The PDK used here is ASAP7 with modified .lib files: the timing, capacitance and power values were changed, while the .lef, .gds and wire RC files are unchanged. All results below are for the modified .lib, and differ from what the original PDK gives.

===== config.mk =====
export PLATFORM = asap7
export DESIGN_NAME = hazard_scoreboard
export DESIGN_NICKNAME = d
export VERILOG_FILES = /design/src/rtl/hazard_scoreboard.sv
export SDC_FILE = /design/constraint.sdc
export NUM_CORES = 1
export LEC_CHECK = 0
export BC_NLDM_LIB_FILES = /design/modified/asap7sc7p5t_AO_RVT_FF_nldm_211120.lib /design/modified/asap7sc7p5t_INVBUF_RVT_FF_nldm_220122.lib /design/modified/asap7sc7p5t_OA_RVT_FF_nldm_211120.lib /design/modified/asap7sc7p5t_SIMPLE_RVT_FF_nldm_211120.lib /design/modified/asap7sc7p5t_SEQ_RVT_FF_nldm_220123.lib
export BUFFER_PORTS_ARGS = -buffer_cell BUFx4_ASAP7_75t_R
export CAP_MARGIN = 0
export CORE_ASPECT_RATIO = 1.25
export CORE_MARGIN = 2.5
export CORE_UTILIZATION = 45
export CORNER = BC
export CTS_BUF_LIST = BUFx4_ASAP7_75t_R
export CTS_CLUSTER_SIZE = 40
export DETAILED_ROUTE_END_ITERATION = 12
export PLACE_DENSITY_LB_ADDON = 0.2
export SETUP_SLACK_MARGIN = 10.0
export SLEW_MARGIN = 20
export SYNTH_ARGS = -nofsm -noshare
export SYNTH_HDL_FRONTEND = slang
export SYNTH_SLANG_ARGS = --single-unit

===== constraint.sdc =====
# times in ps, capacitances in fF
create_clock -name clk -period 440 [get_ports clk]
set_clock_uncertainty 5 [all_clocks]
set_input_delay 88 -clock clk [delete_from_list [all_inputs] [get_ports clk]]
set_output_delay 88 -clock clk [all_outputs]
set_load 0.5 [all_outputs]

===== src/rtl/hazard_scoreboard.sv =====
// hazard_scoreboard: hazard detection and pipeline control for the in-order core.
//
// A per-register latency counter marks results that are not yet forwardable. Only a
// consumer of such a register stalls. The unit also freezes the pipe while data memory
// is busy. It serialises CSR instructions with a drain/wait state machine. It drives the
// per-stage stall and flush vectors (index 0 = F/pc, 1 = D, 2 = E, 3 = M, 4 = W).
//
// Ports:
//   clk, resetn           clock, asynchronous active-low reset
//   dec_valid             D holds a valid instruction
//   dec_rs1/2, _en        source register indices and their use flags
//   dec_rd, dec_wen       destination register and write enable
//   dec_lat               bubbles a dependent must wait for this result
//   dec_csr               serialising instruction in D
//   stage_valid           per-pipeline-register valid (non-bubble)
//   csr_commit            CSR instruction retiring in W
//   redirect              control-flow redirect resolved in E
//   trap                  exception / mret taken at W
//   imem_busy, dmem_busy  memory handshakes outstanding
//   stall, flush          per-register hold / load-bubble controls
//   issue                 D instruction enters E this cycle
//   sb_busy               register has a nonzero latency counter
module hazard_scoreboard #(
  parameter int unsigned NSTAGE = 5,
  parameter int unsigned NREG   = 32,
  parameter int unsigned LAT_W  = 3,
  parameter int unsigned AW     = $clog2(NREG)
) (
  input  logic              clk,
  input  logic              resetn,
  input  logic              dec_valid,
  input  logic [AW-1:0]     dec_rs1,
  input  logic [AW-1:0]     dec_rs2,
  input  logic              dec_rs1_en,
  input  logic              dec_rs2_en,
  input  logic [AW-1:0]     dec_rd,
  input  logic              dec_wen,
  input  logic [LAT_W-1:0]  dec_lat,
  input  logic              dec_csr,
  input  logic [NSTAGE-1:0] stage_valid,
  input  logic              csr_commit,
  input  logic              redirect,
  input  logic              trap,
  input  logic              imem_busy,
  input  logic              dmem_busy,
  output logic [NSTAGE-1:0] stall,
  output logic [NSTAGE-1:0] flush,
  output logic              issue,
  output logic [NREG-1:0]   sb_busy
);

  typedef enum logic [1:0] {StIdle, StDrain, StWait} csr_state_e;

  csr_state_e       state_q, state_d;
  logic [LAT_W-1:0] cnt_q [NREG];
  logic [LAT_W-1:0] cnt_d [NREG];

  logic any_busy;
  logic rs1_busy;
  logic rs2_busy;
  logic raw;
  logic drained;
  logic csr_hold;

  // F and D valid bits do not matter for draining.
  logic unused_stage_valid;
  assign unused_stage_valid = ^stage_valid[1:0];

  always_comb begin
    sb_busy = '0;
    for (int unsigned r = 0; r < NREG; r++) begin
      sb_busy[r] = (cnt_q[r] != '0);
    end
  end

  assign any_busy = |sb_busy;
  assign rs1_busy = dec_rs1_en && sb_busy[dec_rs1];
  assign rs2_busy = dec_rs2_en && sb_busy[dec_rs2];
  assign raw      = dec_valid && (rs1_busy || rs2_busy);
  assign drained  = (stage_valid[NSTAGE-1:2] == '0) && !any_busy;

  // A CSR seen in D while idle is held for the cycle it takes to enter DRAIN. It must
  // only issue from DRAIN once everything older has retired.
  assign csr_hold = (state_q == StIdle && dec_valid && dec_csr) ||
                    (state_q == StDrain && !drained);

  // Prioritised stall/flush generation.
  always_comb begin
    stall = '0;
    flush = '0;
    if (trap) begin
      flush = '1;
    end else if (dmem_busy) begin
      stall = '1;
    end else if (redirect) begin
      flush[1] = 1'b1;
      flush[2] = 1'b1;
    end else if (raw || csr_hold) begin
      stall[0] = 1'b1;
      stall[1] = 1'b1;
      flush[2] = 1'b1;
    end else if (state_q == StWait) begin
      stall[0] = 1'b1;
      flush[1] = 1'b1;
    end else if (imem_busy) begin
      stall[0] = 1'b1;
      flush[1] = 1'b1;
    end
  end

  assign issue = dec_valid && !stall[1] && !flush[2] && !trap;

  // CSR serialisation FSM.
  always_comb begin
    state_d = state_q;
    unique case (state_q)
      StIdle:  if (dec_valid && dec_csr) state_d = StDrain;
      // Issue in DRAIN implies drained, since csr_hold stalls D otherwise.
      StDrain: if (issue) state_d = StWait;
      StWait:  if (csr_commit) state_d = StIdle;
      default: state_d = StIdle;
    endcase
    if (trap) begin
      state_d = StIdle;
    end
  end

  // Latency counters: decrement-saturate, the issue write wins, trap clears, and
  // dmem_busy freezes.
  always_comb begin
    for (int unsigned r = 0; r < NREG; r++) begin
      cnt_d[r] = cnt_q[r];
    end
    for (int unsigned r = 1; r < NREG; r++) begin
      if (trap) begin
        cnt_d[r] = '0;
      end else begin
        if (!dmem_busy && cnt_q[r] != '0) begin
          cnt_d[r] = cnt_q[r] - LAT_W'(1);
        end
        if (issue && dec_wen && dec_rd == AW'(r)) begin
          cnt_d[r] = dec_lat;
        end
      end
    end
    cnt_d[0] = '0;
  end

  always_ff @(posedge clk or negedge resetn) begin
    if (!resetn) begin
      state_q <= StIdle;
      for (int unsigned r = 0; r < NREG; r++) begin
        cnt_q[r] <= '0;
      end
    end else begin
      state_q <= state_d;
      for (int unsigned r = 0; r < NREG; r++) begin
        cnt_q[r] <= cnt_d[r];
      end
    end
  end

endmodule


===== asap7_excerpts/config.mk =====
# Excerpt of asap7/config.mk
# The design's config.mk overrides what is set with ?=.
export DONT_USE_CELLS          = *x1p*_ASAP7* *xp*_ASAP7*
export DONT_USE_CELLS          += SDF* ICG*
export MIN_ROUTING_LAYER       ?= M2
export MIN_CLK_ROUTING_LAYER   ?= M4
export MAX_ROUTING_LAYER       ?= M7

===== asap7_excerpts/tech.lef =====
# Excerpt of asap7/lef/asap7_tech_1x_201209.lef
LAYER M1
  TYPE ROUTING ;
  DIRECTION VERTICAL ;
  PITCH 0.036 ;
  WIDTH 0.018 ;
END M1
LAYER M2
  TYPE ROUTING ;
  DIRECTION HORIZONTAL ;
  WIDTH 0.018 ;
  PITCH 0.045 0.036 ;
END M2
LAYER M3
  TYPE ROUTING ;
  DIRECTION VERTICAL ;
  PITCH 0.036 ;
  WIDTH 0.018 ;
END M3
LAYER M4
  TYPE ROUTING ;
  DIRECTION HORIZONTAL ;
  PITCH 0.048 ;
  WIDTH 0.024 ;
END M4
LAYER M5
  TYPE ROUTING ;
  DIRECTION VERTICAL ;
  PITCH 0.048 ;
  WIDTH 0.024 ;
END M5
LAYER M6
  TYPE ROUTING ;
  DIRECTION HORIZONTAL ;
  PITCH 0.064 ;
  WIDTH 0.032 ;
END M6
LAYER M7
  TYPE ROUTING ;
  DIRECTION VERTICAL ;
  PITCH 0.064 ;
  WIDTH 0.032 ;
  TYPE ROUTING ;
  DIRECTION VERTICAL ;
END M7
# Excerpt of asap7/lef/asap7sc7p5t_28_R_1x_220121a.lef
SITE asap7sc7p5t
  CLASS CORE ;
  SIZE 0.054 BY 0.270 ;
END asap7sc7p5t

===== asap7_excerpts/setRC.tcl =====
# Excerpt of asap7/setRC.tcl
# Resistance in kohm and capacitance in fF, per um of wire. Final timing uses extracted values instead.
set_layer_rc -layer M2 -resistance 4.62311E-02 -capacitance 1.84542E-01
set_layer_rc -layer M3 -resistance 3.63251E-02 -capacitance 1.53955E-01
set_layer_rc -layer M4 -resistance 2.03083E-02 -capacitance 1.89434E-01
set_layer_rc -layer M5 -resistance 1.93005E-02 -capacitance 1.71593E-01
set_layer_rc -layer M6 -resistance 1.18619E-02 -capacitance 1.76146E-01
set_layer_rc -layer M7 -resistance 1.25311E-02 -capacitance 1.47030E-01
set_wire_rc -signal -resistance 3.23151E-02 -capacitance 1.73323E-01
set_wire_rc -clock -resistance 5.13971E-02 -capacitance 1.44549E-01

===== asap7_excerpts/modified/cells.lib =====
/* modified .lib (not the original values) */
/* An excerpt, not the whole library; the values are the modified ones that the flow read. Cells:
   for some kinds of gate, the type with the most instances after synthesis (run 1). Some cells of
   the worst setup path after synthesis (run 1) are included. Delay tables are given for some arcs
   of that path, cut to the rows and columns near its slews and loads. Where several tables fit an
   arc's edges, the slowest sets its delay; tables that set no delay on this path are left out.
   Further tables are examples, with their first few index points only. Units and nominal
   conditions, the same in each file, are given once. Everything else is left out. */
/* /design/modified/asap7sc7p5t_AO_RVT_FF_nldm_211120.lib (modified) */
library (asap7sc7p5t_AO_RVT_FF_nldm_211120) {
  delay_model : table_lookup;
  capacitive_load_unit (1,ff);
  leakage_power_unit : "1pW";
  time_unit : "1ps";
  voltage_unit : "1V";
  nom_voltage : 0.77;
  lu_table_template (delay_template_7x7_x1) {
    variable_1 : input_net_transition;
    variable_2 : total_output_net_capacitance;
  }
  cell (AO21x1_ASAP7_75t_R) {
    area : 0.08748;
    leakage_power () {
      value : 90.2166;
    }
    pin (Y) {
      direction : output;
      function : "(A1 * A2) + (B)";
      max_capacitance : 46.08;
      timing () {
        related_pin : "A1";
        timing_sense : positive_unate;
        timing_type : combinational;
        cell_rise (delay_template_7x7_x1) {
          index_1 ("5, 10, 20");
          index_2 ("0.72, 1.44, 2.88");
          values ( \
            "11.8133, 13.9926, 17.896", \
            "12.6544, 14.8373, 18.7356", \
            "14.0471, 16.2699, 20.2096" \
          );
        }
      }
    }
    pin (A1) {
      direction : input;
      capacitance : 0.514607;
    }
    pin (A2) {
      direction : input;
      capacitance : 0.526364;
    }
    pin (B) {
      direction : input;
      capacitance : 0.526604;
    }
  }
}
/* /design/modified/asap7sc7p5t_INVBUF_RVT_FF_nldm_220122.lib (modified) */
library (asap7sc7p5t_INVBUF_RVT_FF_nldm_211120) {
  lu_table_template (delay_template_7x7_x1) {
    variable_1 : input_net_transition;
    variable_2 : total_output_net_capacitance;
  }
  cell (BUFx2_ASAP7_75t_R) {
    area : 0.0729;
    leakage_power () {
      value : 81.7599;
    }
    pin (Y) {
      direction : output;
      function : "A";
      max_capacitance : 92.16;
      timing () {
        related_pin : "A";
        timing_sense : positive_unate;
        timing_type : combinational;
        cell_fall (delay_template_7x7_x1) {
          index_1 ("5, 10, 20, 40");
          index_2 ("2.88, 5.76, 11.52");
          values ( \
            "16.5418, 20.5863, 27.9448", \
            "18.2798, 22.2932, 29.6495", \
            "21.6022, 25.6184, 32.93", \
            "26.7791, 30.9323, 38.3399" \
          );
        }
      }
    }
    pin (A) {
      direction : input;
      capacitance : 0.721303;
    }
  }
  cell (INVx1_ASAP7_75t_R) {
    area : 0.04374;
    leakage_power () {
      value : 48.5981;
    }
    pin (Y) {
      direction : output;
      function : "!A";
      max_capacitance : 46.08;
      timing () {
        related_pin : "A";
        timing_sense : negative_unate;
        timing_type : combinational;
        cell_rise (delay_template_7x7_x1) {
          index_1 ("20, 40");
          index_2 ("0.72, 1.44, 2.88");
          values ( \
            "13.2032, 17.563, 24.4329", \
            "17.6056, 23.387, 32.5899" \
          );
        }
      }
    }
    pin (A) {
      direction : input;
      capacitance : 0.731576;
    }
  }
}
/* /design/modified/asap7sc7p5t_OA_RVT_FF_nldm_211120.lib (modified) */
library (asap7sc7p5t_OA_RVT_FF_nldm_211120) {
  lu_table_template (delay_template_7x7_x1) {
    variable_1 : input_net_transition;
    variable_2 : total_output_net_capacitance;
  }
  power_lut_template (power_template_7x7_x1) {
    variable_1 : input_transition_time;
    variable_2 : total_output_net_capacitance;
  }
  cell (OA211x2_ASAP7_75t_R) {
    area : 0.11664;
    pin (Y) {
      direction : output;
      function : "(A1 * B * C) + (A2 * B * C)";
      max_capacitance : 92.16;
      timing () {
        related_pin : "C";
        timing_sense : positive_unate;
        timing_type : combinational;
        when : "(A1 * A2 * B)";
        cell_fall (delay_template_7x7_x1) {
          index_1 ("10, 20, 40");
          index_2 ("1.44, 2.88");
          values ( \
            "35.2648, 38.8536", \
            "39.3001, 42.8949", \
            "48.0266, 51.6238" \
          );
        }
      }
    }
    pin (A1) {
      direction : input;
      capacitance : 0.503284;
    }
    pin (A2) {
      direction : input;
      capacitance : 0.53049;
    }
    pin (B) {
      direction : input;
      capacitance : 0.406426;
    }
    pin (C) {
      direction : input;
      capacitance : 0.415953;
    }
  }
  cell (OA33x2_ASAP7_75t_R) {
    area : 0.1458;
    pin (Y) {
      direction : output;
      function : "(A1 * B1) + (A1 * B2) + (A1 * B3) + (A2 * B1) + (A2 * B2) + (A2 * B3) + (A3 * B1) + (A3 * B2) + (A3 * B3)";
      max_capacitance : 92.16;
      timing () {
        related_pin : "B2";
        timing_sense : positive_unate;
        timing_type : combinational;
        when : "(A1 * !A2 * !A3 * !B1 * !B3)";
        cell_fall (delay_template_7x7_x1) {
          index_1 ("10, 20, 40");
          index_2 ("1.44, 2.88, 5.76");
          values ( \
            "32.8741, 36.9367, 43.3375", \
            "35.5497, 39.6055, 45.9947", \
            "40.7569, 44.8393, 51.2839" \
          );
        }
      }
    }
    pin (A1) {
      direction : input;
      capacitance : 0.538034;
    }
    pin (A2) {
      direction : input;
      capacitance : 0.510949;
    }
    pin (A3) {
      direction : input;
      capacitance : 0.570594;
    }
    pin (B1) {
      direction : input;
      capacitance : 0.569938;
    }
    pin (B2) {
      direction : input;
      capacitance : 0.551873;
    }
    pin (B3) {
      direction : input;
      capacitance : 0.603462;
    }
  }
  cell (OAI21x1_ASAP7_75t_R) {
    area : 0.11664;
    leakage_power () {
      value : 122.71;
    }
    pin (Y) {
      direction : output;
      function : "(!A1 * !A2) + (!B)";
      max_capacitance : 46.08;
      internal_power () {
        related_pin : "B";
        when : "(!A1 * A2)";
        rise_power (power_template_7x7_x1) {
          index_1 ("5, 10");
          index_2 ("0.72, 1.44, 2.88");
          values ( \
            "0.372115, 0.37931, 0.389317", \
            "0.363494, 0.367836, 0.37701" \
          );
        }
      }
    }
    pin (A1) {
      direction : input;
      capacitance : 1.15247;
    }
    pin (A2) {
      direction : input;
      capacitance : 1.0034;
    }
    pin (B) {
      direction : input;
      capacitance : 1.28237;
    }
  }
}
/* /design/modified/asap7sc7p5t_SIMPLE_RVT_FF_nldm_211120.lib (modified) */
library (asap7sc7p5t_SIMPLE_RVT_FF_nldm_250407) {
  lu_table_template (delay_template_7x7) {
    variable_1 : input_net_transition;
    variable_2 : total_output_net_capacitance;
  }
  power_lut_template (power_template_7x7) {
    variable_1 : input_transition_time;
    variable_2 : total_output_net_capacitance;
  }
  cell (AND3x1_ASAP7_75t_R) {
    area : 0.08748;
    cell_leakage_power : 63.1927;
    leakage_power () {
      value : 63.1927;
    }
    pin (Y) {
      direction : output;
      function : "(A * B * C)";
      max_capacitance : 46.08;
      timing () {
        related_pin : "A";
        timing_sense : positive_unate;
        timing_type : combinational;
        cell_fall (delay_template_7x7) {
          index_1 ("20, 40, 80");
          index_2 ("0.72, 1.44");
          values ( \
            "21.7006, 24.719", \
            "26.6575, 29.795", \
            "33.2342, 36.6043" \
          );
        }
      }
    }
    pin (A) {
      direction : input;
      capacitance : 0.58799;
    }
    pin (B) {
      direction : input;
      capacitance : 0.551202;
    }
    pin (C) {
      direction : input;
      capacitance : 0.580875;
    }
  }
  cell (NAND3x1_ASAP7_75t_R) {
    area : 0.16038;
    cell_leakage_power : 77.5057;
    leakage_power () {
      value : 77.5057;
    }
    pin (Y) {
      direction : output;
      function : "(!A) + (!B) + (!C)";
      max_capacitance : 46.08;
      timing () {
        related_pin : "A";
        timing_sense : negative_unate;
        timing_type : combinational;
        cell_rise (delay_template_7x7) {
          index_1 ("5, 10, 20");
          index_2 ("0.72, 1.44, 2.88");
          values ( \
            "10.4092, 13.5586, 19.5149", \
            "12.7443, 15.8181, 21.7791", \
            "16.3402, 20.2457, 26.5856" \
          );
        }
      }
    }
    pin (A) {
      direction : input;
      capacitance : 1.23599;
    }
    pin (B) {
      direction : input;
      capacitance : 1.20231;
    }
    pin (C) {
      direction : input;
      capacitance : 1.16007;
    }
  }
  cell (NOR2x1_ASAP7_75t_R) {
    area : 0.08748;
    cell_leakage_power : 63.7633;
    leakage_power () {
      value : 63.7633;
    }
    pin (Y) {
      direction : output;
      function : "(!A * !B)";
      max_capacitance : 46.08;
      timing () {
        related_pin : "A";
        timing_sense : negative_unate;
        timing_type : combinational;
        cell_rise (delay_template_7x7) {
          index_1 ("5, 10");
          index_2 ("0.72, 1.44, 2.88");
          values ( \
            "6.17799, 7.89804, 11.2622", \
            "7.28769, 9.06264, 12.4437" \
          );
        }
      }
    }
    pin (A) {
      direction : input;
      capacitance : 1.00228;
    }
    pin (B) {
      direction : input;
      capacitance : 1.01585;
    }
  }
  cell (OR2x2_ASAP7_75t_R) {
    area : 0.08748;
    pin (Y) {
      direction : output;
      function : "(A) + (B)";
      max_capacitance : 92.16;
      timing () {
        related_pin : "A";
        timing_sense : positive_unate;
        timing_type : combinational;
        cell_fall (delay_template_7x7) {
          index_1 ("20, 40");
          index_2 ("1.44, 2.88, 5.76");
          values ( \
            "32.0656, 35.9954, 42.5493", \
            "37.5694, 41.6301, 48.3629" \
          );
        }
      }
    }
    pin (A) {
      direction : input;
      capacitance : 0.510966;
    }
    pin (B) {
      direction : input;
      capacitance : 0.509117;
    }
  }
  cell (OR3x1_ASAP7_75t_R) {
    area : 0.08748;
    cell_leakage_power : 58.9734;
    leakage_power () {
      value : 58.9734;
    }
    pin (Y) {
      direction : output;
      function : "(A) + (B) + (C)";
      max_capacitance : 46.08;
      internal_power () {
        related_pin : "C";
        rise_power (power_template_7x7) {
          index_1 ("5, 10, 20");
          index_2 ("0.72, 1.44, 2.88");
          values ( \
            "0.412445, 0.425942, 0.43702", \
            "0.402177, 0.41291, 0.425622", \
            "0.392545, 0.402143, 0.413972" \
          );
        }
      }
    }
    pin (A) {
      direction : input;
      capacitance : 0.581789;
    }
    pin (B) {
      direction : input;
      capacitance : 0.545736;
    }
    pin (C) {
      direction : input;
      capacitance : 0.575179;
    }
  }
  cell (OR5x1_ASAP7_75t_R) {
    area : 0.11664;
    pin (Y) {
      direction : output;
      function : "(A) + (B) + (C) + (D) + (E)";
      max_capacitance : 46.08;
      timing () {
        related_pin : "D";
        timing_sense : positive_unate;
        timing_type : combinational;
        cell_fall (delay_template_7x7) {
          index_1 ("10, 20");
          index_2 ("0.72, 1.44, 2.88");
          values ( \
            "51.1181, 56.2006, 64.4307", \
            "53.7634, 58.8458, 67.0712" \
          );
        }
      }
    }
    pin (A) {
      direction : input;
      capacitance : 0.504933;
    }
    pin (B) {
      direction : input;
      capacitance : 0.465005;
    }
    pin (C) {
      direction : input;
      capacitance : 0.463222;
    }
    pin (D) {
      direction : input;
      capacitance : 0.463583;
    }
    pin (E) {
      direction : input;
      capacitance : 0.499868;
    }
  }
  cell (TIEHIx1_ASAP7_75t_R) {
    area : 0.04374;
    cell_leakage_power : 0.925385;
    leakage_power () {
      value : 0.925385;
    }
    pin (H) {
      direction : output;
      function : "1";
    }
  }
  cell (XNOR2x2_ASAP7_75t_R) {
    area : 0.16038;
    cell_leakage_power : 108.055;
    leakage_power () {
      value : 108.055;
    }
    pin (Y) {
      direction : output;
      function : "(A * B) + (!A * !B)";
      max_capacitance : 92.16;
      timing () {
        related_pin : "A";
        timing_sense : non_unate;
        timing_type : combinational;
        cell_rise (delay_template_7x7) {
          index_1 ("5, 10, 20");
          index_2 ("1.44, 2.88");
          values ( \
            "18.4544, 20.4724", \
            "19.4827, 21.5055", \
            "21.2825, 23.3027" \
          );
        }
      }
    }
    pin (A) {
      direction : input;
      capacitance : 1.24458;
    }
    pin (B) {
      direction : input;
      capacitance : 1.16649;
    }
  }
}
/* /design/modified/asap7sc7p5t_SEQ_RVT_FF_nldm_220123.lib (modified) */
library (asap7sc7p5t_SEQ_RVT_FF_nldm_220123) {
  lu_table_template (delay_template_7x7) {
    variable_1 : input_net_transition;
    variable_2 : total_output_net_capacitance;
  }
  power_lut_template (passive_power_template_7x1) {
    variable_1 : input_transition_time;
  }
  cell (DFFASRHQNx1_ASAP7_75t_R) {
    area : 0.37908;
    leakage_power () {
      value : 272.66;
    }
    pin (QN) {
      direction : output;
      function : "IQN";
      max_capacitance : 46.08;
      timing () {
        related_pin : "CLK";
        timing_sense : non_unate;
        timing_type : rising_edge;
        cell_rise (delay_template_7x7) {
          index_1 ("5, 10, 20");
          index_2 ("0.72, 1.44");
          values ( \
            "42.4855, 46.5472", \
            "44.2279, 48.3011", \
            "47.3418, 51.4156" \
          );
        }
      }
    }
    pin (CLK) {
      direction : input;
      capacitance : 0.618877;
      internal_power () {
        when : "(!D * !RESETN * !SETN * !QN)";
        rise_power (passive_power_template_7x1) {
          index_1 ("5, 10, 20");
          values ( \
            "0.438195, 0.431855, 0.425713" \
          );
        }
      }
    }
    pin (D) {
      direction : input;
      capacitance : 0.766818;
    }
    pin (RESETN) {
      direction : input;
      capacitance : 0.987578;
    }
    pin (SETN) {
      direction : input;
      capacitance : 1.43229;
    }
    ff (IQN,IQNN) {
      clear : "!SETN";
      clocked_on : "CLK";
      next_state : "!D";
      preset : "!RESETN";
    }
  }
}

The following results are with the modified .lib, not the original.
[Word level (Yosys, flattened, before mapping)]
Index checks and enable logic that the tools add are counted.
Storage, ports and cells
  flip-flop bits (word level): 95
  bits in latches: 0
  RAM bits: 0
  bits in read-only memories: 0
  input bits: 35
  output and inout bits: 43
  word-level logic and storage cells: 366
  memories: 0
Cells by class
  add/subtract/negate cells: 31
  multiply operators: 0
  divide/modulo/power cells: 0
  magnitude comparators: 2
  equal/unequal tests: 36
  shift operators: 0
  mux-type cells: 116
  bitwise gates (word level): 0
  reductions and logical operators: 149
Operator list (number)
  3-bit two-way mux: 94
  3-bit nonzero test: 62
  3-bit by 1-bit subtractor with 3-bit output, second input constant: 31
  5-bit equality test, second input constant: 16
  1-bit logical AND: 74
  5-bit by 4-bit equality test with 1-bit output, second input constant: 8
  31-bit OR reduction: 1
  5-bit by 3-bit equality test with 1-bit output, second input constant: 4
  2-bit two-way mux: 10
  5-bit by 6-bit < comparator with 1-bit output, second input constant: 2
  1-bit binary-select mux with 5-bit select: 2
  5-bit by 2-bit equality test with 1-bit output, second input constant: 2
  1-bit two-way mux: 8
  1-bit logical NOT: 6
  3-bit inequality test, second input constant: 2
  2-bit case mux with 3 select lines: 1
  5-bit by 1-bit equality test with 1-bit output, second input constant: 1
  5-bit two-way mux: 1
  3-bit logical NOT: 1
  1-bit logical OR: 3
  3-bit by 2-bit inequality test with 1-bit output, second input constant: 1
  3-bit AND reduction: 1
  2-bit by 1-bit equality test with 1-bit output, second input constant: 1
  2-bit equality test, second input constant: 1
  2-bit logical NOT: 1

[Depth between registers and ports, before layout]
Gate-level depths: netlist (run 1).
  depth after elaboration: 20
  depth in mapped cells: 11
  depth with buffers taken out: 9

[Least setup slack after synthesis (run 1)]
OpenSTA, ideal clock, no wires.
  path kind: input to output
  start point: input dec_rs2[0]
  end point: output issue
  arrival: 381.3 ps
  required time: 347.0 ps
  path slack: -34.3 ps
  stages: 9
  buffers on the path: 2
  cells stage by stage: BUFx2 BUFx2 AND3x1 OR4x1 OA211x2 OA33x2 OR2x2 OR5x1 INVx1
Between the ends
  longest elaborated chain between the ends: 14
  elaborated cells between the ends (all ways): 18
  classes of those cells: 9 x mux; 9 x reduce/logical
Ends and longest elaborated chain
  start: declaration: line 33  | input logic [AW-1:0] dec_rs2,
  1-bit binary-select mux with 5-bit select (*): line 78  | assign rs2_busy = dec_rs2_en && sb_busy[dec_rs2];
  1-bit two-way mux (implied by the code) (*): line 78
  1-bit logical AND (*): line 78
  1-bit logical OR (*): line 79  | assign raw = dec_valid && (rs1_busy || rs2_busy);
  1-bit logical AND (*): line 79
  1-bit logical OR (*): line 98  | end else if (raw || csr_hold) begin
  1-bit two-way mux (*): line 98
  2-bit two-way mux: line 95  | end else if (redirect) begin
  2-bit two-way mux: line 93  | end else if (dmem_busy) begin
  5-bit two-way mux: line 91  | if (trap) begin
  1-bit logical NOT: line 111  | assign issue = dec_valid && !stall[1] && !flush[2] && !trap;
  1-bit logical AND: line 111
  1-bit logical AND (*) (2 in a row): line 111
  end: declaration: line 48  | output logic issue,
Every way passes the cells marked *; elsewhere a longest branch is shown, timed or not. The select of a mux whose other input is x is not followed.

[Worst setup path in the final report (run 1)]
  start point: register cnt_q[6] (netlist bit)
  end point: output issue
Between the ends
  longest elaborated chain between the ends: 16
  elaborated cells between the ends (all ways): 28
  classes of those cells: 11 x mux; 17 x reduce/logical
Ends and longest elaborated chain
  start: declaration: line 55  | logic [LAT_W-1:0] cnt_q [NREG];
  start signal: indexed assignment: line 158  | cnt_q[r] <= cnt_d[r];
  3-bit nonzero test (*): line 72  | sb_busy[r] = (cnt_q[r] != '0);
  branches (longest 6 deep; another with 1-bit binary-select mux with 5-bit select)
  1-bit logical OR (*): line 98
  1-bit two-way mux (*): line 98
  2-bit two-way mux: line 95
  2-bit two-way mux: line 93
  5-bit two-way mux: line 91
  1-bit logical NOT: line 111
  1-bit logical AND: line 111
  1-bit logical AND (*) (2 in a row): line 111
Every way passes the cells marked *. The select of a mux whose other input is x is not followed.

[The excerpt's cells in the synthesized netlist (run 1)]
Instances and area
  DFFASRHQNx1: number 95, total area 36.013 um^2
  OR3x1: number 78, total area 6.823 um^2
  OAI21x1: number 73, total area 8.515 um^2
  AND3x1: number 73, total area 6.386 um^2
  BUFx2: number 69, total area 5.030 um^2
  INVx1: number 63, total area 2.756 um^2
  NOR2x1: number 54, total area 4.724 um^2
  OR5x1: number 40, total area 4.666 um^2
  AO21x1: number 29, total area 2.537 um^2
  XNOR2x2: number 24, total area 3.849 um^2
  NAND3x1: number 21, total area 3.368 um^2
  OR2x2: number 13, total area 1.137 um^2
  OA211x2: number 9, total area 1.050 um^2
  OA33x2: number 1, total area 0.146 um^2
  TIEHIx1: number 1, total area 0.044 um^2
  types not in the excerpt (21): number 234, total area 26.696 um^2
  total: number 877, total area 113.739 um^2

[Slew, load and delay along the worst setup path after synthesis (run 1)]
OpenSTA, ideal clock, no wires.
Launch
  path kind: input to output
  arrival at the input port: 88.0 ps
Arcs
  BUFx2: arc A->Y, edges fall->fall, input transition 0.0 ps, load 6.57 fF, arc delay 19.9 ps, output arrival 107.9 ps
  BUFx2: arc A->Y, edges fall->fall, input transition 20.4 ps, load 6.74 fF, arc delay 27.0 ps, output arrival 134.9 ps
  AND3x1: arc A->Y, edges fall->fall, input transition 21.0 ps, load 0.54 fF, arc delay 21.2 ps, output arrival 156.1 ps
  OR4x1: arc C->Y, edges fall->fall, input transition 9.5 ps, load 0.41 fF, arc delay 39.3 ps, output arrival 195.4 ps
  OA211x2: arc C->Y, edges fall->fall, input transition 13.3 ps, load 0.55 fF, arc delay 34.4 ps, output arrival 229.8 ps
  OA33x2: arc B2->Y, edges fall->fall, input transition 11.1 ps, load 4.27 fF, arc delay 40.3 ps, output arrival 270.1 ps
  OR2x2: arc A->Y, edges fall->fall, input transition 23.9 ps, load 1.77 fF, arc delay 34.0 ps, output arrival 304.1 ps
  OR5x1: arc D->Y, edges fall->fall, input transition 14.5 ps, load 2.40 fF, arc delay 62.9 ps, output arrival 367.0 ps
  INVx1: arc A->Y, edges fall->rise, input transition 32.3 ps, load 0.50 fF, arc delay 14.3 ps, output arrival 381.3 ps
At the end point
  arrival: 381.3 ps
  required time: 347.0 ps
  path slack: -34.3 ps

The following results are with the modified .lib, not the original.
==> results.ini, run 1 <==
[clock_network]
cts_tree = done
cts_buffers = 9
clockBufferDepth = 2
root_buffer = BUFx4
cts_sinks = 95
ctsHtreeMaxLevel = 3
clk_pin_slew_ps = 25
clk_latency_ps = 59

[yosys]
avgSynthCellArea_um2 = 0.130
async_reset_ff_frac = 1.00
synth_ff_type = DFFASRHQNx1
synth_top_area_frac = 0.317
yosysMostFrequentCell = DFFASRHQNx1
ys_seq_elements = 95
synth_commonest_cells = 95 x DFFASRHQNx1, 78 x OR3x1, 73 x AND3x1, 73 x OAI21x1, 69 x BUFx2
yosysSeqAreaShare = 0.317
syn_inst = 877
synth_top_cell_by_area = DFFASRHQNx1
ys_warn_count = 1
synth_cell_type_count = 36
synthTopCellsByArea = DFFASRHQNx1 32%, OAI21x1 7.5%, OR3x1 6.0%
syn-cell-area_um2 = 114

[min_path]
hold_class = in2async

[layout]
area_delta_synth_final_pct = 27.0
fillCellCount = 1403
multi_input_comb_area_um2 = 68.9
insertedDiodeCount = 0
seq_area_um2 = 36.0
drive_gt1_frac = 0.371
final_util = 0.582
layout.nets = 1201
final_cells = 1301

[worst_setup_path]
endpoint_kind = primary output
rrSetupSlack_ps = -54
r2r_cells = 14
timing.critical_path.from_type = flop
crit_type = reg2out
r2r-end = cnt_q[75]
cp.arrival_ps = 427
required_ps = 347
crit_start = cnt_q[6]
critPathMaxFanout = 4
endpoint = issue
r2r-start = cnt_q[6]

[timing]
worstMarginPinSlew_ps = 188
fin_crit_sh = 1.18
hold_viol_final = 0
grt_setup_unrepaired = yes
setup_viol = 98
relSlewSlack = 0.412
maxSlewViolCount = 0
fmax_ghz = 1.92
finalWorstSetupSlack_ps = -79.5
period_minus_slack_ps = 520

[placement]
port_buffers = 74
routabilityCongestion = 0.598
dp_hpwl_mm = 2.30
dp_cells = 1249

[pwr]
swShare = 0.382
powerDensity_nw_per_um2 = 4380
p_leak_nw = 98.0
clock_power_share = 0.340
p_sw_uw = 241
internal_power_uw = 391
pwr-share-comb = 0.289
p_seq_frac = 0.371
peakVddDrop_mv = 1.99

[floorplan]
floorplan.initialDensity = 0.458
core_area_um2 = 248
dieArea_um2 = 438
die_x_um = 19.2
ioPinCount = 78
die_h_um = 22.8
rows = 65

[route]
postRouteAntennaNets = 0
wl_per_cell_um = 2.51
drc = 0
drt_iter0_drc = 218
via_count = 9940
firstDrtPassIters = 4
routed_via_density = 7.64
drt-total-wl_mm = 3.27

[outcome]
violations = setup timing
outcome = complete, but fails checks

[global_route]
grt_overflow_total = 0
grt_use_total = 0.0883
grt_max_degree = 81
grt_pass1_wl_mm = 4.88
grt_pass1_vias = 8865

[run]
maxCapViolCount = 0

-- how the worst min path moves through the flow --
stage | from | end | slack, ps
6_report | resetn | cnt_q[38] | 36
5_1_grt | resetn | cnt_q[38] | 34
4_1_cts | csr_commit | state_q[1] | 50
3_5_place_dp | cnt_q[92] | cnt_q[92] | 58
3_3_place_gp | cnt_q[56] | cnt_q[56] | 57
2_1_floorplan | cnt_q[56] | cnt_q[56] | 55
-- cells by family after synthesis --
family	share of synthesized area
other	0.000769
AOI/OAI and AO/OA	0.201
DFF	0.317
buffers and inverters	0.0811
xor gates and xnor gates	0.0338
and+or+nand+nor	0.367
-- metrics by stage --
step	setup TNS, ps	cell area, µm²	power [mW]	setup WS [ps]	hold WS [ps]
after detailed placement	-3574	137	0.398	-57.7	57.6
after global routing	-4261	144	0.650	-91.8	34.3
final	-3661	144	0.632	-79.5	36.0
after floorplan	-12.0	118	0.351	-12.0	54.7
after global placement	-3363	137	0.398	-57.2	57.5
after CTS	-3577	143	0.629	-82.0	50.5
-- per-layer routing --
layer | track usage | routed length, µm
M7 | 0 | 0
M4 | 0.0262 | 409
M5 | 0.0251 | 100
M6 | 0 | 0
M3 | 0.186 | 1650
M2 | 0.190 | 1100
-- critical path, stage by stage (launching register included) --
cell	delay, ps
DFFASRHQNx1	56
AND3x4	39
INVx4	12
OR4x1	39
OR5x1	46
OR4x1	52
OA21x2	28
OR5x1	58
INVx1	18
BUFx5	20
-- flip-flops by register name, summed over array words and instances (netlist names) --
signal and cells:
cnt_q 93, state_q 2
-- cell usage in the layout, fill, tap and decap left out, drive strengths merged, types with 26 or more instances in the layout --
| cell type | instances |
|---|---|
| AND3 | 78 |
| OA21 | 38 |
| AND2 | 26 |
| TIEHI | 95 |
| BUF | 274 |
| DFFASRHQN | 95 |
| AO21 | 29 |
| INV | 73 |
| OR4 | 56 |
| OR5 | 40 |
| OR3 | 78 |
| OAI21 | 73 |
| NOR2 | 54 |
-- repair_timing --
item	4_1_cts	5_1_grt
setup buffers	17	13
resized for setup	57	22
pin swaps	53	37
hold buffers	0	0
setup endpoints to repair	98	98
gates cloned	9	2
-- power groups by stage --
| stage | Sequential (mW) | Combinational (mW) | Clock (mW) |
|---|---|---|---|
| 2_1_floorplan | 0.243 | 0.108 | 0 |
| 3_3_place_gp | 0.242 | 0.155 | 0 |
| 3_5_place_dp | 0.242 | 0.156 | 0 |
| 4_1_cts | 0.234 | 0.179 | 0.216 |
| 5_1_grt | 0.234 | 0.189 | 0.226 |
| 6_report | 0.234 | 0.183 | 0.215 |
-- cell type report --
cell class | instances | share of cell area
clock inverters | 5 | 0.00454
well taps | 130 | 0.0262
multi-input cells | 632 | 0.477
clock buffers | 11 | 0.00777
flip-flops and latches | 95 | 0.249
inverters | 69 | 0.0226
tie cells | 96 | 0.0291
repair buffers | 263 | 0.183
No activity file was read; power rests on OpenSTA's default activity.
==> run 2, diff against run 1 <==
clock period = 510 ps   (was 440 ps; I/O delays follow)
The following results are with the modified .lib, not the original.
==> results.ini, run 2 (synthesis results as in run 1) <==
[layout]
multi_input_comb_area_um2 = 68.9  ; about the same
fillCellCount = 1415  ; was 1403
area_delta_synth_final_pct = 16.6  ; was 27.0%
top_regs = cnt_q x93, state_q x2  ; unchanged
final_cells = 1184  ; was 1301
final_util = 0.534  ; was 0.582
drive_gt1_frac = 0.298  ; was 0.371
largest_reg_flops = 93  ; unchanged
largest-register = cnt_q  ; unchanged
layout_common_cells = 95 x DFFASRHQNx1, 95 x TIEHIx1, 78 x OR3x1, 78 x BUFx4, 73 x OAI21x1  ; was 162 x BUFx3, 95 x DFFASRHQNx1, 95 x TIEHIx1
seq_area_um2 = 36.0  ; unchanged
layout.nets = 1084  ; was 1201
insertedDiodeCount = 0  ; unchanged
post-route-cell-area_um2 = 133  ; was 144 µm²

[timing]
finalWorstSetupSlack_ps = -38.6  ; was -79.5 ps
grt_setup_unrepaired = yes  ; unchanged
maxSlewViolCount = 0  ; unchanged
fin_crit_sh = 1.08
relSlewSlack = 0.281  ; was 0.412
fmax_ghz = 1.82
hold_viol_final = 0  ; unchanged
timing.hold.ws_ps = 56.1  ; was 36.0 ps
worstMarginPinSlew_ps = 230  ; was 188 ps
period_minus_slack_ps = 549
setup_viol = 5  ; was 98

[placement]
placedInstanceArea_um2 = 129  ; was 137 µm²
port_buffers = 74  ; unchanged
dp_hpwl_mm = 2.17  ; was 2.30 mm
dp_cells = 1154  ; was 1249
routabilityCongestion = 0.590  ; was 0.598

[global_route]
grt_pass1_wl_mm = 4.58  ; was 4.88 mm
grt_use_total = 0.0829  ; was 0.0883
grt_max_degree = 81  ; unchanged
grt_overflow_total = 0  ; unchanged
grt_pass1_vias = 8377  ; was 8865

[worst_setup_path]
crit_slowest_cell = OR5x1  ; unchanged
timing.critical_path.from_type = flop  ; unchanged
cp.arrival_ps = 442  ; was 427 ps
path_cells = NAND3x1, AND3x1, OR4x1, OA211x2, OA33x2, OR2x2, OR5x1, INVx1, BUFx5  ; was AND3x4, INVx4, OR4x1, OR5x1, OR4x1, OA21x2, OR5x1, INVx1, BUFx5
endpoint_kind = primary output  ; unchanged
critPathMaxFanout = 5  ; was 4
cpLargestDelayFamily = simple AND/OR/NAND/NOR gates  ; unchanged
crit_type = reg2out  ; unchanged
slowest_delay_ps = 64  ; was 58 ps
critical_path_buf_inv_count = 2  ; was 3
required_ps = 403  ; was 347 ps

[clock_network]
root_buffer = BUFx4  ; unchanged
ctsHtreeMaxLevel = 3  ; unchanged
ctsHoldBuffers = 0  ; unchanged
cts_tree = done  ; unchanged
cts_buffers = 9  ; unchanged
clk_pin_slew_ps = 27  ; was 25 ps
cts_sinks = 95  ; unchanged
clk_latency_ps = 58  ; was 59 ps
clockBufferDepth = 2  ; unchanged

[route]
via_count = 9398  ; was 9940
postRouteAntennaNets = 0  ; unchanged
drt_iter0_drc = 146  ; was 218
routed_via_density = 7.94  ; was 7.64
firstDrtPassIters = 4  ; unchanged
wl_per_cell_um = 2.59  ; was 2.51 µm
drt-total-wl_mm = 3.07  ; was 3.27 mm
drc = 0  ; unchanged

[pwr]
peakVddDrop_mv = 1.60  ; was 1.99 mV
p_leak_nw = 80.8  ; was 98.0 nW
p_total_uw = 517  ; was 632 µW
clock_power_share = 0.352  ; was 0.340
p_seq_frac = 0.392  ; was 0.371
swShare = 0.400  ; was 0.382
internal_power_uw = 310  ; was 391 µW
p_sw_uw = 207  ; was 241 µW
powerDensity_nw_per_um2 = 3900  ; was 4380 nW/µm²
pwr-share-comb = 0.256  ; was 0.289

[floorplan]
floorplan.initialDensity = 0.458  ; unchanged
dieArea_um2 = 438  ; unchanged
rows = 65  ; unchanged
core_area_um2 = 248  ; unchanged
ioPinCount = 78  ; unchanged
die_h_um = 22.8  ; unchanged
die_x_um = 19.2  ; unchanged

[min_path]
hold_class = in2async  ; unchanged

[outcome]
outcome = complete, but fails checks  ; unchanged
violations = setup timing  ; unchanged

[run]
maxCapViolCount = 0  ; unchanged

-- run 2: cell count changes in the layout (fill, tap and decap cells not counted), moves of 2 or more --
cell / delta
BUFx3: -99
OR3x2: -2
AND3x1: -2
OR3x1: +2
BUFx6f: -12
BUFx12f: -4
AND3x2: +2
NOR2x2: -3
INVx4: -3
NOR2x1: +3
BUFx4: -3
-- run 2: routing by layer --
layer / up-vias / wire, µm / GRT usage
M2: 5252 / 1070 / 0.181
M6: 0 / 0 / 0
M1: 3435 / - / -
M7: - / 0 / 0
M5: 0 / 91 / 0.0206
M3: 641 / 1560 / 0.177
M4: 70 / 349 / 0.0203
-- run 2: power groups by stage --
stage               combinational [mW]  sequential, mW  clock, mW
floorplan                       0.0902           0.210          0
global placement                 0.128           0.210          0
detailed placement               0.128           0.210          0
CTS                              0.130           0.203      0.184
global route                     0.138           0.203      0.193
finish                           0.132           0.203      0.182
-- run 2: worst paths after layout --
path / startpoint / endpoint / slack (ps) / cells past startpoint
max: cnt_q[67] / issue / -39 / 9
min: resetn / cnt_q[20] / 56 / 1
max reg2reg: cnt_q[45] / cnt_q[74] / 11 / 11
min reg2reg: cnt_q[50] / cnt_q[50] / 59 / 2
max in group asynchronous: resetn / cnt_q[35] / 363 / 2
min in group clk: cnt_q[50] / cnt_q[50] / 59 / 2
-- run 2: cell type report --
class,count,area share
multi-input cells,632,0.520
tie cells,96,0.0317
clock inverters,7,0.00781
inverters,69,0.0243
flip-flops and latches,95,0.272
repair buffers,146,0.109
well taps,130,0.0286
clock buffers,9,0.00693
-- run 2: repair_timing --
item,CTS,global route
pin swaps,12,0
resized for setup,14,11
setup buffers,11,3
setup endpoints to repair,35,35
-- run 2: stage by stage --
stage                     worst slack [ps]  TNS (ps)
after floorplan                       14.0         0
after global placement               -36.8      -628
after detailed placement             -33.2      -613
after CTS                            -37.8      -155
after global routing                 -48.0      -146
final                                -38.6      -104
-- run 2: worst reg2reg max path: stages (launching register included) --
cell         delay [ps]
DFFASRHQNx1          63
AND3x4               42
INVx4                13
OR4x1                38
OR5x1                52
OR4x1                52
OA21x2               31
BUFx6f               19
OR5x2                73
BUFx6f               27
OR4x1                61
OAI21x1              10
==> run 3, diff against run 2 <==
CTS_BUF_LIST = unset   (was BUFx4_ASAP7_75t_R)
CTS_CLUSTER_SIZE = 28   (was 40)
GPL_ROUTABILITY_DRIVEN = 0   (was unset)
The following results are with the modified .lib, not the original.
==> results.ini, run 3 (synthesis results as in run 1) <==
[outcome]
outcome = complete, but fails checks  ; unchanged
violations = setup timing  ; unchanged

[layout]
top_regs = cnt_q x93, state_q x2  ; unchanged
insertedDiodeCount = 0  ; unchanged
area_delta_synth_final_pct = 17.3  ; was 16.6%
layout_common_cells = 95 x DFFASRHQNx1, 95 x TIEHIx1, 78 x OR3x1, 78 x BUFx4, 73 x OAI21x1  ; unchanged
seq_area_um2 = 36.0  ; unchanged
largest-register = cnt_q  ; unchanged
multi_input_comb_area_um2 = 69.1  ; was 68.9 µm²
largest_reg_flops = 93  ; unchanged
drive_gt1_frac = 0.299  ; was 0.298
fillCellCount = 1412  ; was 1415
layout.nets = 1084  ; unchanged

[pwr]
powerDensity_nw_per_um2 = 4300  ; was 3900 nW/µm²
p_leak_nw = 81.4  ; was 80.8 nW
p_total_uw = 573  ; was 517 µW
peakVddDrop_mv = 1.69  ; was 1.60 mV

[min_path]
hold_class = in2async  ; unchanged

[worst_setup_path]
crit_start = cnt_q[67]  ; unchanged
r2r-end = cnt_q[74]  ; unchanged
r2r_cells = 11  ; unchanged
endpoint_kind = primary output  ; unchanged
required_ps = 403  ; about the same
r2r-start = cnt_q[45]  ; unchanged
endpoint = issue  ; unchanged
crit_type = reg2out  ; unchanged
critPathMaxFanout = 5  ; unchanged
cp.arrival_ps = 441  ; was 442 ps
rrSetupSlack_ps = 13  ; was 11 ps
timing.critical_path.from_type = flop  ; unchanged

[clock_network]
clk_pin_slew_ps = 28  ; was 27 ps
ctsHoldBuffers = 0  ; unchanged
cts_sinks = 95  ; unchanged
cts_buffers = 9  ; unchanged
clockBufferDepth = 2  ; unchanged
root_buffer = BUFx4  ; unchanged
ctsHtreeMaxLevel = 3  ; unchanged
cts_tree = done  ; unchanged
clk_latency_ps = 60  ; was 58 ps

[timing]
finalWorstSetupSlack_ps = -37.7  ; was -38.6 ps
relSlewSlack = 0.320  ; was 0.281
fin_crit_sh = 1.07  ; was 1.08
hold_viol_final = 0  ; unchanged
maxSlewViolCount = 0  ; unchanged
setup_viol = 5  ; unchanged
grt_setup_unrepaired = yes  ; unchanged
worstMarginPinSlew_ps = 218  ; was 230 ps
timing.hold.ws_ps = 57.5  ; was 56.1 ps
fmax_ghz = 1.83  ; was 1.82 GHz
period_minus_slack_ps = 548  ; was 549 ps

[route]
via_count = 9428  ; was 9398
postRouteAntennaNets = 0  ; unchanged
wl_per_cell_um = 2.59  ; about the same
firstDrtPassIters = 4  ; unchanged
wl_m3_mm = 1.55  ; was 1.56 mm
routed_via_density = 7.96  ; was 7.94
drt-total-wl_mm = 3.07  ; about the same
m2Wirelength_mm = 1.07  ; about the same
wl_m4_um = 347  ; was 349 µm
drt_iter0_drc = 132  ; was 146
drc = 0  ; unchanged

[global_route]
grt_pass1_wl_mm = 4.58  ; about the same
grt_pass1_vias = 8395  ; was 8377
grt_overflow_total = 0  ; unchanged
grt_use_total = 0.0830  ; was 0.0829
grt_max_degree = 81  ; unchanged

[floorplan]
core_area_um2 = 248  ; unchanged
floorplan.initialDensity = 0.458  ; unchanged
die_h_um = 22.8  ; unchanged
ioPinCount = 78  ; unchanged
rows = 65  ; unchanged
die_x_um = 19.2  ; unchanged
dieArea_um2 = 438  ; unchanged

[run]
maxCapViolCount = 0  ; unchanged

[placement]
port_buffers = 74  ; unchanged
dp_hpwl_mm = 2.17  ; unchanged

run 3: how the worst min path moves through the flow:
stage | depth (start not counted) | slack (ps) | endpoint
after global routing | 1 | 55 | cnt_q[30]
after detailed placement | 2 | 57 | cnt_q[92]
after global placement | 2 | 57 | cnt_q[56]
after floorplan | 2 | 55 | cnt_q[56]
final | 1 | 57 | cnt_q[20]
after CTS | 2 | 58 | cnt_q[92]
run 3: cell type report:
cell class / instances / area share
tie: 96 / 0.0315
timing repair buffer: 146 / 0.108
clock inverter: 3 / 0.00557
inverter: 69 / 0.0242
sequential: 95 / 0.270
multi-input combinational: 632 / 0.518
tap: 130 / 0.0284
clock buffer: 13 / 0.0141
run 3: power breakdown:
| part | internal [mW] | switching [mW] | leakage, nW |
|---|---|---|---|
| registers | 0.201 | 0.00201 | 13.5 |
| clock network | 0.115 | 0.123 | 1.92 |
| logic | 0.0517 | 0.0806 | 66.0 |
run 3: worst max-delay path, stage by stage (launching register included):
cell and delay, ps:
DFFASRHQNx1 61, NAND3x1 33, AND3x1 32, OR4x1 41, OA211x2 37, OA33x2 37
OR2x2 35, OR5x1 64, INVx1 19, BUFx5 20
run 3: metal layers:
layer,GRT usage,share of wire,vias to the layer above
M3,0.176,0.50,654
M2,0.181,0.35,5259
M7,0,0,-
M5,0.0216,0.033,0
M4,0.0210,0.11,81
M1,-,-,3434
M6,0,0,0
run 3: repair_timing:
| item | in CTS | in global routing |
|---|---|---|
| pin swaps | 12 | 0 |
| setup buffers | 11 | 3 |
| gates resized for setup | 14 | 12 |
| setup endpoints to repair | 35 | 35 |
run 3: stage by stage:
step                      setup slack [ps]  instance area [µm²]  setup TNS [ps]  instances  utilization
after detailed placement             -33.2                  129            -613       1154        0.518
after global placement               -36.8                  129            -628       1154        0.518
after global routing                 -47.4                  133            -145       1184        0.537
final                                -37.7                  133           -95.0       1184        0.537
after floorplan                       14.0                  118               0        971            -
after CTS                            -37.9                  133            -155       1181        0.534
